==> config.mk <==
export PLATFORM = ihp-sg13g2
export DESIGN_NAME = uart_tx
export DESIGN_NICKNAME = d
export VERILOG_FILES = /design/src/rtl/uart_tx_pkg.sv /design/src/rtl/uart_baud_tick.sv /design/src/rtl/uart_tx.sv
export SDC_FILE = /design/constraint.sdc
export NUM_CORES = 1
export LEC_CHECK = 0
export ABC_AREA = 1
export BUFFER_PORTS_ARGS = -buffer_cell sg13g2_buf_2
export CORE_AREA = 35 35 98 101
export CTS_CLUSTER_SIZE = 5
export DETAILED_ROUTE_END_ITERATION = 16
export DIE_AREA = 0 0 133 136
export PLACE_DENSITY = 0.76
export SKIP_CTS_REPAIR_TIMING = 1
export SLEW_MARGIN = 20
export SYNTH_ARGS = -nofsm -noshare
export SYNTH_HDL_FRONTEND = slang
export SYNTH_SLANG_ARGS = --single-unit
==> constraint.sdc <==
create_clock -name sysclk -period 1.75 [get_ports sysclk]
set_input_delay 0.0875 -clock sysclk [delete_from_list [all_inputs] [get_ports sysclk]]
set_output_delay 0.0875 -clock sysclk [all_outputs]
set_load 0.03 [all_outputs]
==> src/rtl/uart_tx_pkg.sv <==
// Shared defaults, state encoding and sizing helper for the UART transmitter.
// Frame-format defaults must match the receiver on the same link.
package uart_tx_pkg;

    localparam int unsigned DEF_SYSCLK_FREQUENCY_HZ = 1_000_000;
    localparam int unsigned DEF_BAUDRATE            = 100_000;
    localparam int unsigned DEF_DATA_LENGTH         = 8;
    localparam bit          DEF_DOUBLE_STOPBIT      = 1'b0;
    localparam logic [1:0]  DEF_PARITY              = 2'b00;

    typedef enum logic [2:0] {
        StIdle   = 3'd0,
        StStart  = 3'd1,
        StData   = 3'd2,
        StParity = 3'd3,
        StStop   = 3'd4
    } tx_state_e;

    // Counter width for a value range of 0..n-1, never narrower than one bit.
    function automatic int unsigned cnt_width(input int unsigned n);
        return (n > 1) ? $clog2(n) : 1;
    endfunction

endpackage

==> src/rtl/uart_baud_tick.sv <==
// Symbol-period cycle counter: wraps at CYCLES-1 and flags that cycle with o_tick.
module uart_baud_tick
    import uart_tx_pkg::*;
#(
    parameter int unsigned CYCLES = 10
) (
    input  logic i_clk,
    input  logic i_rst_n,
    input  logic i_clear,
    output logic o_tick
);

    localparam int unsigned        CNT_W = cnt_width(CYCLES);
    localparam logic [CNT_W-1:0]   LAST  = CNT_W'(CYCLES - 1);

    logic [CNT_W-1:0] r_cnt;

    always_ff @(posedge i_clk or negedge i_rst_n) begin
        if (!i_rst_n) begin
            r_cnt <= '0;
        end else if (i_clear || (r_cnt == LAST)) begin
            r_cnt <= '0;
        end else begin
            r_cnt <= r_cnt + CNT_W'(1);
        end
    end

    assign o_tick = (r_cnt == LAST);

endmodule

==> src/rtl/uart_tx.sv <==
// UART transmitter: one word per valid/ready handshake, sent LSB first as
// start, data, optional parity and one or two stop bits on a registered line.
module uart_tx
    import uart_tx_pkg::*;
#(
    parameter int unsigned SYSCLK_FREQUENCY_HZ = DEF_SYSCLK_FREQUENCY_HZ,
    parameter int unsigned BAUDRATE            = DEF_BAUDRATE,
    parameter int unsigned DATA_LENGTH         = DEF_DATA_LENGTH,
    parameter bit          DOUBLE_STOPBIT      = DEF_DOUBLE_STOPBIT,
    parameter logic [1:0]  PARITY              = DEF_PARITY
) (
    input  logic                   sysclk,
    input  logic                   rst_n,
    input  logic                   tx_valid,
    input  logic [DATA_LENGTH-1:0] tx_data,
    output logic                   tx_ready,
    output logic                   active,
    output logic                   done,
    output logic                   serial
);

    localparam int unsigned      CLK_CYCLES_PER_SYMBOL = SYSCLK_FREQUENCY_HZ / BAUDRATE;
    localparam int unsigned      IDX_W    = cnt_width(DATA_LENGTH);
    localparam logic [IDX_W-1:0] LAST_IDX = IDX_W'(DATA_LENGTH - 1);

    tx_state_e              r_state, w_state_d;
    logic [DATA_LENGTH-1:0] r_shift, w_shift_d;
    logic [IDX_W-1:0]       r_bit_idx, w_bit_idx_d;
    logic                   r_stop_idx, w_stop_idx_d;
    logic                   r_parity, w_parity_d;
    logic                   r_serial, w_serial_d;
    logic                   w_tick;
    logic                   w_clear;
    logic                   w_last_stop;

    // Counter is held at zero while idle so START always gets a full symbol.
    assign w_clear     = (r_state == StIdle);
    assign w_last_stop = !DOUBLE_STOPBIT || r_stop_idx;

    uart_baud_tick #(
        .CYCLES(CLK_CYCLES_PER_SYMBOL)
    ) u_baud_tick (
        .i_clk  (sysclk),
        .i_rst_n(rst_n),
        .i_clear(w_clear),
        .o_tick (w_tick)
    );

    always_ff @(posedge sysclk or negedge rst_n) begin
        if (!rst_n) begin
            r_state    <= StIdle;
            r_shift    <= '0;
            r_bit_idx  <= '0;
            r_stop_idx <= 1'b0;
            r_parity   <= 1'b0;
            r_serial   <= 1'b1;
        end else begin
            r_state    <= w_state_d;
            r_shift    <= w_shift_d;
            r_bit_idx  <= w_bit_idx_d;
            r_stop_idx <= w_stop_idx_d;
            r_parity   <= w_parity_d;
            r_serial   <= w_serial_d;
        end
    end

    always_comb begin
        w_state_d    = r_state;
        w_shift_d    = r_shift;
        w_bit_idx_d  = r_bit_idx;
        w_stop_idx_d = r_stop_idx;
        w_parity_d   = r_parity;
        case (r_state)
            StIdle: begin
                if (tx_valid) begin
                    w_state_d    = StStart;
                    w_shift_d    = tx_data;
                    w_parity_d   = PARITY[0] ^ (^tx_data);
                    w_bit_idx_d  = '0;
                    w_stop_idx_d = 1'b0;
                end
            end
            StStart: begin
                if (w_tick) w_state_d = StData;
            end
            StData: begin
                if (w_tick) begin
                    w_shift_d = r_shift >> 1;
                    if (r_bit_idx == LAST_IDX) begin
                        w_bit_idx_d = '0;
                        w_state_d   = (PARITY != 2'b00) ? StParity : StStop;
                    end else begin
                        w_bit_idx_d = r_bit_idx + IDX_W'(1);
                    end
                end
            end
            StParity: begin
                if (w_tick) w_state_d = StStop;
            end
            StStop: begin
                if (w_tick) begin
                    if (w_last_stop) begin
                        w_stop_idx_d = 1'b0;
                        w_state_d    = StIdle;
                    end else begin
                        w_stop_idx_d = 1'b1;
                    end
                end
            end
            default: w_state_d = StIdle;
        endcase
    end

    // Line level is computed from the next state so the register changes
    // exactly on symbol boundaries.
    always_comb begin
        tx_ready   = 1'b0;
        active     = 1'b0;
        done       = 1'b0;
        w_serial_d = 1'b1;
        case (r_state)
            StIdle:                    tx_ready = 1'b1;
            StStart, StData, StParity: active   = 1'b1;
            StStop: begin
                active = 1'b1;
                done   = w_tick && w_last_stop;
            end
            default: ;
        endcase
        case (w_state_d)
            StStart:  w_serial_d = 1'b0;
            StData:   w_serial_d = w_shift_d[0];
            StParity: w_serial_d = w_parity_d;
            default:  w_serial_d = 1'b1;
        endcase
    end

    assign serial = r_serial;

endmodule
==> metrics.cfg, run 1 <==
[synthesis]
yosysUniqueCellTypes = 21
syn_inst = 122
syn_nets = 133
synth_top_area_share = 0.513
yosys-top-cells-area = dfrbpq_1, o21ai_1, nand2_1, inv_1, xnor2_1
ys_ff_latch = 20
syn_area_sq_mm = 0.00191
yosysTopAreaCell = dfrbpq_1
synth_seq_area_share = 0.513
yosysWarnings = 1
avgSynthCellArea_sq_um = 15.6

[power_and_ir_drop]
p_leak_nw = 115
intPower_mw = 0.685
pwr-share-clk = 0.184
seq_power_share = 0.757
max-vdd-ir-drop_mv = 3.03
pwr-share-comb = 0.060
powerDensity_mw_per_mm2 = 382
netSwitchingFraction = 0.147
p_switching_mw = 0.118

[place]
place.gp.congestion = 0.490
port_buffers = 14
place_inst = 139
dpl.hpwl_mm = 2.69
dp_slack_ns = 0.686
placed_area_sq_mm = 0.00206

[timing]
setup_violations = 0
fin_worst_hold_slack_ns = 0.0847
clock_skew_ns = 0.00325
drv_fanout = 0
rsz0062_at_grt = false
max_slew.worst_pin.slew_ns = 0.216
hold_viol_final = 0
relSlewSlack = 0.914
setup_slack_ns = 0.669
period_share = 0.618
final.min_clock_period_ns = 1.08
drv_slew = 0
fin_tns_setup_ns = 0
fmax_ghz = 0.925

[routing]
avgRoutedWirePerCell_um = 22.5
drt_pass1_iterations = 4
wl_metal3_mm = 1.57
wl_metal2_mm = 1.64
wl_metal4_um = 27
ant_nets = 0
routed_wl_mm = 3.24
vias = 813
drc = 0
via_per_inst = 5.65
drt_iter0_drc = 21

[final_layout]
nFillCells = 227
final_layout_size_suffix_gt1_frac = 0.271
fin_nets = 157
final_cell_count_no_fill = 144
final_common_cell = dfrbpq_1
antenna_cells = 0
area_delta_synth_final_pct = 10.2
seq_area_sq_um = 980
fin_area_sq_mm = 0.00210
mostFrequentLayoutCells = dfrbpq_1, buf_2, inv_1, nand2_1, o21ai_1
multiInputGateArea_sq_um = 798

[clock_tree]
cts_root_buf = buf_2
clk_latency_ns = 0.18
cts_inserted_buffers = 5
cts_tree = done
cts_max_path_buffers = 2
clk_pin_slew_ns = 0.06
htreeDepth = 2
clkSinkCount = 20

[hold_path]
hold_end = r_shift[7]
hold_depth = 3
min_from = tx_data[7]
hold_class = in2reg

[worst_setup_path]
max_stage_delay_ns = 0.22
path_cells = nor2_2 > nand2_2 > nor2b_2 > buf_1 > nand2_2 > o21ai_1 > nor2_2 > a21oi_2 > a21oi_2
reg2regPathDepth = 9
critPathCaptureType = register
timing.rr.end = serial
arrival_ns = 1.15
path_class = reg2reg
path_max_fanout = 8
worstPathRequired_ns = 1.82
reg2reg_setup_slack_ns = 0.67
crit_buf_inv = 1
critPathSlowestCell = dfrbpq_1
critPathTopFamily = simple AND/OR/NAND/NOR gates
r2r-start = r_state[0]
worstSetupStartpointType = register

[global_routing]
grt_max_degree = 9
antenna_found_initial = 0
track_usage = 0.0258
grt-ovfl-total = 0
grt_pass1_vias = 875
grt_pass1_wl_mm = 5.31

[die]
die_w_um = 133
tapCellCount = 0
initial_core_util = 0.502
dieArea_sq_mm = 0.0181
core_region_area_sq_mm = 0.00380
rows = 16
die_y_um = 136
io_pins = 15

[run_status]
status = finished, final reports clean

[job]
drv_cap = 0

sequential cells by signal, indices dropped and copies added (netlist names):
| name | cells |
|---|---|
| serial | 1 |
| u_baud_tick.r_cnt | 4 |
| r_bit_idx | 3 |
| r_parity | 1 |
| r_shift | 8 |
| r_state | 3 |
through the flow:
step	total power, mW	utilization
after global placement	0.663	0.541
after CTS	0.807	0.553
final	0.803	0.553
after global routing	0.825	0.553
after detailed placement	0.664	0.541
after floorplan	0.642	-
cells by family after synthesis:
| family | Yosys count | share of synthesized area |
|---|---|---|
| and+or+nand+nor | 45 | 0.211 |
| buffers and inverters | 22 | 0.0685 |
| DFF | 20 | 0.513 |
| xor gates and xnor gates | 10 | 0.0761 |
| AOI/OAI and AO/OA | 25 | 0.131 |
worst reg2reg max path, stage delays in order (launching register included):
cell and delay, ns:
dfrbpq_1 0.22, nor2_2 0.11, nand2_2 0.11, nor2b_2 0.07
buf_1 0.17, nand2_2 0.07, o21ai_1 0.06, nor2_2 0.06
a21oi_2 0.07, a21oi_2 0.03
synthesized netlist by cell type:
cell      number
a21oi_1        3
a21oi_2        2
a22oi_1        7
dfrbpq_1      20
inv_1         18
inv_2          3
inv_4          1
nand2_1       14
nand2_2        7
nand2b_1       1
nand3_1        3
nand4_1        1
nor2_1         9
nor2_2         4
nor2b_2        2
nor3_1         2
nor3_2         1
o21ai_1       13
or2_1          1
xnor2_1        6
xor2_1         4
metal layers:
layer	global-route usage	vias to the layer above	part of all wire
Metal1	-	451	-
Metal2	0.0586	352	0.51
Metal3	0.0459	10	0.49
Metal4	0	0	0.0083
Metal5	0	-	0
how the worst max path moves through the flow:
stage,from,endpoint,slack (ns),cells after the start
2_1_floorplan,r_state[0],serial,0.83,9
3_3_place_gp,r_state[0],serial,0.73,9
3_5_place_dp,r_state[0],serial,0.69,9
4_1_cts,r_state[0],serial,0.67,9
5_1_grt,r_state[0],serial,0.58,9
6_report,r_state[0],serial,0.67,9
power groups by stage:
| stage | Clock, mW | Sequential, mW | Combinational, mW |
|---|---|---|---|
| floorplan | 0 | 0.616 | 0.0264 |
| global placement | 0 | 0.616 | 0.0473 |
| detailed placement | 0 | 0.616 | 0.0481 |
| CTS | 0.150 | 0.608 | 0.0484 |
| global route | 0.164 | 0.608 | 0.0534 |
| finish | 0.147 | 0.608 | 0.0478 |
layout make-up:
cell class	instances	area share
flip-flops and latches	20	0.466
multi-input cells	80	0.380
repair buffers	17	0.0708
inverters	22	0.0621
clock buffers	5	0.0216
Power figures use the tool's default switching activity.
==> run 2, diff against run 1 <==
- clock period: 1.75 -> 1.05 ns (I/O delays scaled with it)
==> run 2 against run 1 <==
Sequential share of layout area down 0.78 points; global-route usage up 0.20 points; via count up 7.9%; wire length up 9.7%; hold slack worse by 0.041 ns; maximum frequency up 12%; non-clock buffer count up 5; final area up 2.1%; flip-flop and latch count unchanged; highest routed layer unchanged.
==> metrics.cfg, run 2 (synthesis gave the netlist of run 1 again) <==
[run_status]
status = finished, final reports clean  ; unchanged

[global_routing]
grt_pass1_wl_mm = 5.54  ; was 5.31 mm
track_usage = 0.0278  ; was 0.0258
grt-ovfl-total = 0  ; unchanged
antenna_found_initial = 0  ; unchanged
grt_max_degree = 8  ; was 9
grt_pass1_vias = 917  ; was 875

[clock_tree]
cts_inserted_buffers = 5  ; unchanged
clk_latency_ns = 0.19  ; was 0.18 ns
cts_root_buf = buf_2  ; unchanged
htreeDepth = 2  ; unchanged
clk_pin_slew_ns = 0.05  ; was 0.06 ns
cts_tree = done  ; unchanged
cts_max_path_buffers = 2  ; unchanged
clkSinkCount = 20  ; unchanged

[die]
core_region_area_sq_mm = 0.00380  ; unchanged
die_y_um = 136  ; unchanged
die_w_um = 133  ; unchanged
io_pins = 15  ; unchanged
rows = 16  ; unchanged
tapCellCount = 0  ; unchanged
initial_core_util = 0.502  ; unchanged
dieArea_sq_mm = 0.0181  ; unchanged

[worst_setup_path]
worstSetupStartpointType = register  ; unchanged
arrival_ns = 1.03  ; was 1.15 ns
r2r-start = r_state[0]  ; unchanged
path_class = reg2reg  ; unchanged
cp-startpoint = r_state[0]  ; unchanged
critPathCaptureType = register  ; unchanged
path_max_fanout = 4  ; was 8
worstPathRequired_ns = 1.12  ; was 1.82 ns

[power_and_ir_drop]
max-vdd-ir-drop_mv = 4.80  ; was 3.03 mV
powerDensity_mw_per_mm2 = 627  ; was 382 mW/mm^2
p_leak_nw = 115  ; about the same
total_power_mw = 1.35  ; was 0.803 mW

[place]
placed_area_sq_mm = 0.00208  ; was 0.00206 sq mm
dpl.hpwl_mm = 2.85  ; was 2.69 mm
place.gp.congestion = 0.490  ; about the same
port_buffers = 14  ; unchanged

[timing]
final.min_clock_period_ns = 0.966  ; was 1.08 ns
hold_viol_final = 0  ; unchanged
fmax_ghz = 1.04  ; was 0.925 GHz
fin_worst_hold_slack_ns = 0.0433  ; was 0.0847 ns
relSlewSlack = 0.930  ; was 0.914
drv_slew = 0  ; unchanged
max_slew.worst_pin.slew_ns = 0.175  ; was 0.216 ns
setup_violations = 0  ; unchanged
clock_skew_ns = 0.00946  ; was 0.00325 ns
drv_fanout = 0  ; unchanged
period_share = 0.920  ; was 0.618

[hold_path]
min_from = tx_data[7]  ; unchanged
hold_class = in2reg  ; unchanged

[final_layout]
nFillCells = 210  ; was 227
top_register = r_shift  ; unchanged
final_layout_size_suffix_gt1_frac = 0.289  ; was 0.271
final_common_cell = buf_2  ; was dfrbpq_1
utilization = 0.564  ; was 0.553
reg_top3 = r_shift (8), u_baud_tick.r_cnt (4)  ; unchanged
mostFrequentLayoutCells = buf_2, inv_1, dfrbpq_1, nand2_1, o21ai_1  ; was dfrbpq_1, buf_2, inv_1, nand2_1, o21ai_1
antenna_cells = 0  ; unchanged
largest_register_ff_count = 8  ; unchanged
area_delta_synth_final_pct = 12.5  ; was 10.2%
fin_area_sq_mm = 0.00215  ; was 0.00210 sq mm
fin_nets = 162  ; was 157

[routing]
drt_pass1_iterations = 4  ; unchanged
vias = 877  ; was 813
drt_iter0_drc = 44  ; was 21
drc = 0  ; unchanged
avgRoutedWirePerCell_um = 23.8  ; was 22.5 um
via_per_inst = 5.89  ; was 5.65
routed_wl_mm = 3.55  ; was 3.24 mm
ant_nets = 0  ; unchanged

[job]
drv_cap = 0  ; unchanged

-- run 2: cell types whose count changed in the layout (fill, tap and decap cells not counted) --
cell,change
buf_1,+3
dfrbpq_1,-2
buf_2,+2
dfrbpq_2,+2
-- run 2: critical path, cell delays in order (launching register included) --
cell      delay, ns
dfrbpq_2       0.21
nor2_2         0.10
nand2_2        0.11
inv_4          0.05
nand2_2        0.07
nand2_2        0.07
nor2b_2        0.04
nor2_2         0.08
a21oi_2        0.07
a21oi_2        0.06
-- run 2: report_power, final --
group / switching, mW / internal, mW
registers: 0.00416 / 1.01
logic: 0.0447 / 0.0374
clock network: 0.152 / 0.0947
-- run 2: metal layers --
metal | track usage | vias up | wire length [um]
Metal1 | - | 461 | -
Metal2 | 0.0629 | 395 | 1780
Metal3 | 0.0496 | 21 | 1690
Metal4 | 0 | 0 | 86
Metal5 | 0 | - | 0
-- run 2: cell type report --
class | instances | area [sq um] | area share
Inverter | 22 | 131 | 0.0609
Sequential cell | 20 | 983 | 0.458
Clock buffer | 5 | 45.4 | 0.0211
Timing Repair Buffer | 22 | 189 | 0.0879
Multi-Input combinational cell | 80 | 798 | 0.372
-- run 2: stage by stage --
step / setup WS (ns) / TNS, ns / instances
floorplan: 0.126 / 0 / 122
global placement: 0.0771 / 0 / 142
detailed placement: 0.0679 / 0 / 142
CTS: 0.0570 / 0 / 147
global route: -0.0220 / -0.0286 / 149
finish: 0.0839 / 0 / 149
-- run 2: path summary, 6_finish.rpt --
check                      slack (ns)              endpoint  depth (start not counted)
setup / recovery                 0.08                serial                          9
min in group asynchronous        0.08          r_bit_idx[0]                          1
hold reg to reg                  0.31  u_baud_tick.r_cnt[0]                          1
max in group asynchronous        0.72            r_shift[7]                          2
setup reg to reg                 0.08                serial                          9
hold / removal                   0.04            r_shift[7]                          3
==> run 3, diff against run 2 <==
- SYNTH_HIERARCHICAL: unset -> 1
==> run 3 against run 2 <==
Cell count grew 2.7%; utilization grew 1.4 points; wire length fell by 6.6%; register-to-register slack barely moved; sequential power hardly changed; flip-flop and latch count did not move; die area unchanged; critical path type unchanged.
==> metrics.cfg, run 3 <==
[timing]
fmax_ghz = 1.02  ; was 1.04 GHz
final.min_clock_period_ns = 0.980  ; was 0.966 ns
hold_viol_final = 0  ; unchanged
period_share = 0.934  ; was 0.920
rsz0062_at_grt = true
drv_slew = 0  ; unchanged
max_slew.worst_pin.slew_ns = 0.223  ; was 0.175 ns
fin_tns_setup_ns = 0  ; unchanged
relSlewSlack = 0.911  ; was 0.930
drv_fanout = 0  ; unchanged
setup_violations = 0  ; unchanged
clock_skew_ns = 0.00464  ; was 0.00946 ns

[worst_setup_path]
worstSetupStartpointType = register  ; unchanged
critPathSlowestCell = dfrbpq_2  ; unchanged
worstPathRequired_ns = 1.12  ; about the same
crit_path_frequent_cell = nand2_2  ; unchanged
max_stage_delay_ns = 0.21  ; about the same
path_max_fanout = 7  ; was 4
critPathTopFamily = simple AND/OR/NAND/NOR gates  ; unchanged
crit_buf_inv = 3  ; was 1
arrival_ns = 1.05  ; was 1.03 ns
path_class = reg2reg  ; unchanged
critPathCaptureType = register  ; unchanged
path_cells = inv_4 > nor2_2 > nand2_2 > inv_2 > nand2_2 > inv_1 > nand4_1 > o21ai_1  ; was nor2_2 > nand2_2 > inv_4 > nand2_2 > nand2_2 > nor2b_2 > nor2_2 > a21oi_2 > a21oi_2

[power_and_ir_drop]
p_leak_nw = 111  ; was 115 nW
powerDensity_mw_per_mm2 = 614  ; was 627 mW/mm^2
max-vdd-ir-drop_mv = 6.28  ; was 4.80 mV

[final_layout]
final_cell_count_no_fill = 153  ; was 149
area_delta_synth_final_pct = 15.7  ; was 12.5%
antenna_cells = 0  ; unchanged
nFillCells = 213  ; was 210
reg_top3 = r_shift (8), u_baud_tick/r_cnt (4)  ; was r_shift (8), u_baud_tick.r_cnt (4)
final_layout_size_suffix_gt1_frac = 0.294  ; was 0.289
largest_register_ff_count = 8  ; unchanged
mostFrequentLayoutCells = buf_2, dfrbpq_1, inv_1, buf_1, nand2_1  ; was buf_2, inv_1, dfrbpq_1, nand2_1, o21ai_1
fin_nets = 163  ; was 162
top_register = r_shift  ; unchanged
final_common_cell = buf_2  ; unchanged

[synthesis]
syn_inst = 120  ; was 122
yosysTopAreaCell = dfrbpq_1  ; unchanged
ys_ff_latch = 20  ; unchanged
avgSynthCellArea_sq_um = 15.8  ; was 15.6 sq um
synth_common_cells = dfrbpq_1, inv_1, nand2_1  ; unchanged
yosysUniqueCellTypes = 23  ; was 21
syn_nets = 131  ; was 133
syn_area_sq_mm = 0.00190  ; was 0.00191 sq mm
synthFlopType = dfrbpq_1  ; unchanged
synth_top_area_share = 0.515  ; was 0.513
synth_seq_area_share = 0.515  ; was 0.513
yosys-top-cells-area = dfrbpq_1, o21ai_1, inv_1, nand2_1, xnor2_1  ; was dfrbpq_1, o21ai_1, nand2_1, inv_1, xnor2_1
synth_most_common_cell = dfrbpq_1  ; unchanged
yosysWarnings = 4  ; was 1

[clock_tree]
cts_inserted_buffers = 5  ; unchanged
clk_latency_ns = 0.19  ; about the same
clkSinkCount = 20  ; unchanged
htreeDepth = 2  ; unchanged
cts_root_buf = buf_2  ; unchanged
cts_tree = done  ; unchanged
clk_pin_slew_ns = 0.06  ; was 0.05 ns
cts_max_path_buffers = 2  ; unchanged

[die]
core_region_area_sq_mm = 0.00380  ; unchanged
initial_core_util = 0.500  ; was 0.502
tapCellCount = 0  ; unchanged
die_w_um = 133  ; unchanged
rows = 16  ; unchanged
dieArea_sq_mm = 0.0181  ; unchanged
io_pins = 15  ; unchanged
die_y_um = 136  ; unchanged

[global_routing]
grt_pass1_wl_mm = 5.31  ; was 5.54 mm
antenna_found_initial = 0  ; unchanged
grt_max_degree = 9  ; was 8
grt_pass1_vias = 899  ; was 917
track_usage = 0.0265  ; was 0.0278
grt-ovfl-total = 0  ; unchanged

[hold_path]
hold_class = in2reg  ; unchanged

[place]
place_inst = 142  ; unchanged
place.gp.congestion = 0.500  ; was 0.490
port_buffers = 14  ; unchanged
dpl.hpwl_mm = 2.68  ; was 2.85 mm

[job]
drv_cap = 0  ; unchanged

[routing]
drt_pass1_iterations = 4  ; unchanged
drc = 0  ; unchanged
routed_wl_mm = 3.32  ; was 3.55 mm
drt_iter0_drc = 31  ; was 44
via_per_inst = 5.53  ; was 5.89
ant_nets = 0  ; unchanged
vias = 846  ; was 877
avgRoutedWirePerCell_um = 21.7  ; was 23.8 um

[run_status]
status = finished, final reports clean  ; unchanged

-- run 3: final timing paths --
check	from	endpoint	cells after the start	slack, ns
max	u_baud_tick/r_cnt[0]	r_bit_idx[2]	8	0.07
min	tx_data[7]	r_shift[7]	3	0.05
max reg2reg	u_baud_tick/r_cnt[0]	r_bit_idx[2]	8	0.07
min reg2reg	r_shift[5]	r_shift[5]	2	0.31
max in group asynchronous	rst_n	u_baud_tick/r_cnt[1]	2	0.68
min in group asynchronous	rst_n	r_bit_idx[2]	1	0.07
-- run 3: worst register-to-register path, stage by stage (launching register included) --
cell and delay [ns]:
dfrbpq_2 0.21, inv_4 0.03, nor2_2 0.06, nand2_2 0.07, inv_2 0.07, nand2_2 0.10
inv_1 0.15, nand4_1 0.12, o21ai_1 0.05
-- run 3: final cells by class --
| cell class | count | area (sq um) | share of cell area |
|---|---|---|---|
| Clock buffer | 8 | 67.1 | 0.0305 |
| Inverter | 21 | 134 | 0.0610 |
| Multi-Input combinational cell | 79 | 804 | 0.365 |
| Sequential cell | 20 | 987 | 0.448 |
| Timing Repair Buffer | 25 | 209 | 0.0948 |
-- run 3: power breakdown --
part | total [mW] | switching (mW) | internal [mW]
clock | 0.288 | 0.162 | 0.127
sequential | 1.00 | 0 | 1.00
combinational | 0.0624 | 0.0339 | 0.0285
-- run 3: cells by family (layout without fill, tap and decap cells) --
family,after synthesis,count (layout),synth area share
flip-flops,20,20,0.515
AO/OA/AOI/OAI,25,25,0.129
AND/OR/NAND/NOR,45,45,0.219
buffers and inverters,21,54,0.0687
XOR/XNOR,9,9,0.0687
-- run 3: metal layers --
metal	global-route usage	wire length (um)	vias to the layer above
Metal1	-	-	471
Metal2	0.0614	1830	365
Metal3	0.0463	1440	10
Metal4	0	55	0
Metal5	0	0	-
-- run 3: metrics by stage --
stage	area, sq um	total power, mW	utilization	setup slack [ns]	hold WS (ns)
floorplan	1900	1.04	-	0.00169	0.150
global placement	2090	1.07	0.550	0.0453	0.241
detailed placement	2090	1.07	0.550	-0.0555	0.254
CTS	2160	1.36	0.567	-0.0843	0.0400
global route	2200	1.40	0.579	-0.00182	0.0381
finish	2200	1.35	0.579	0.0698	0.0519
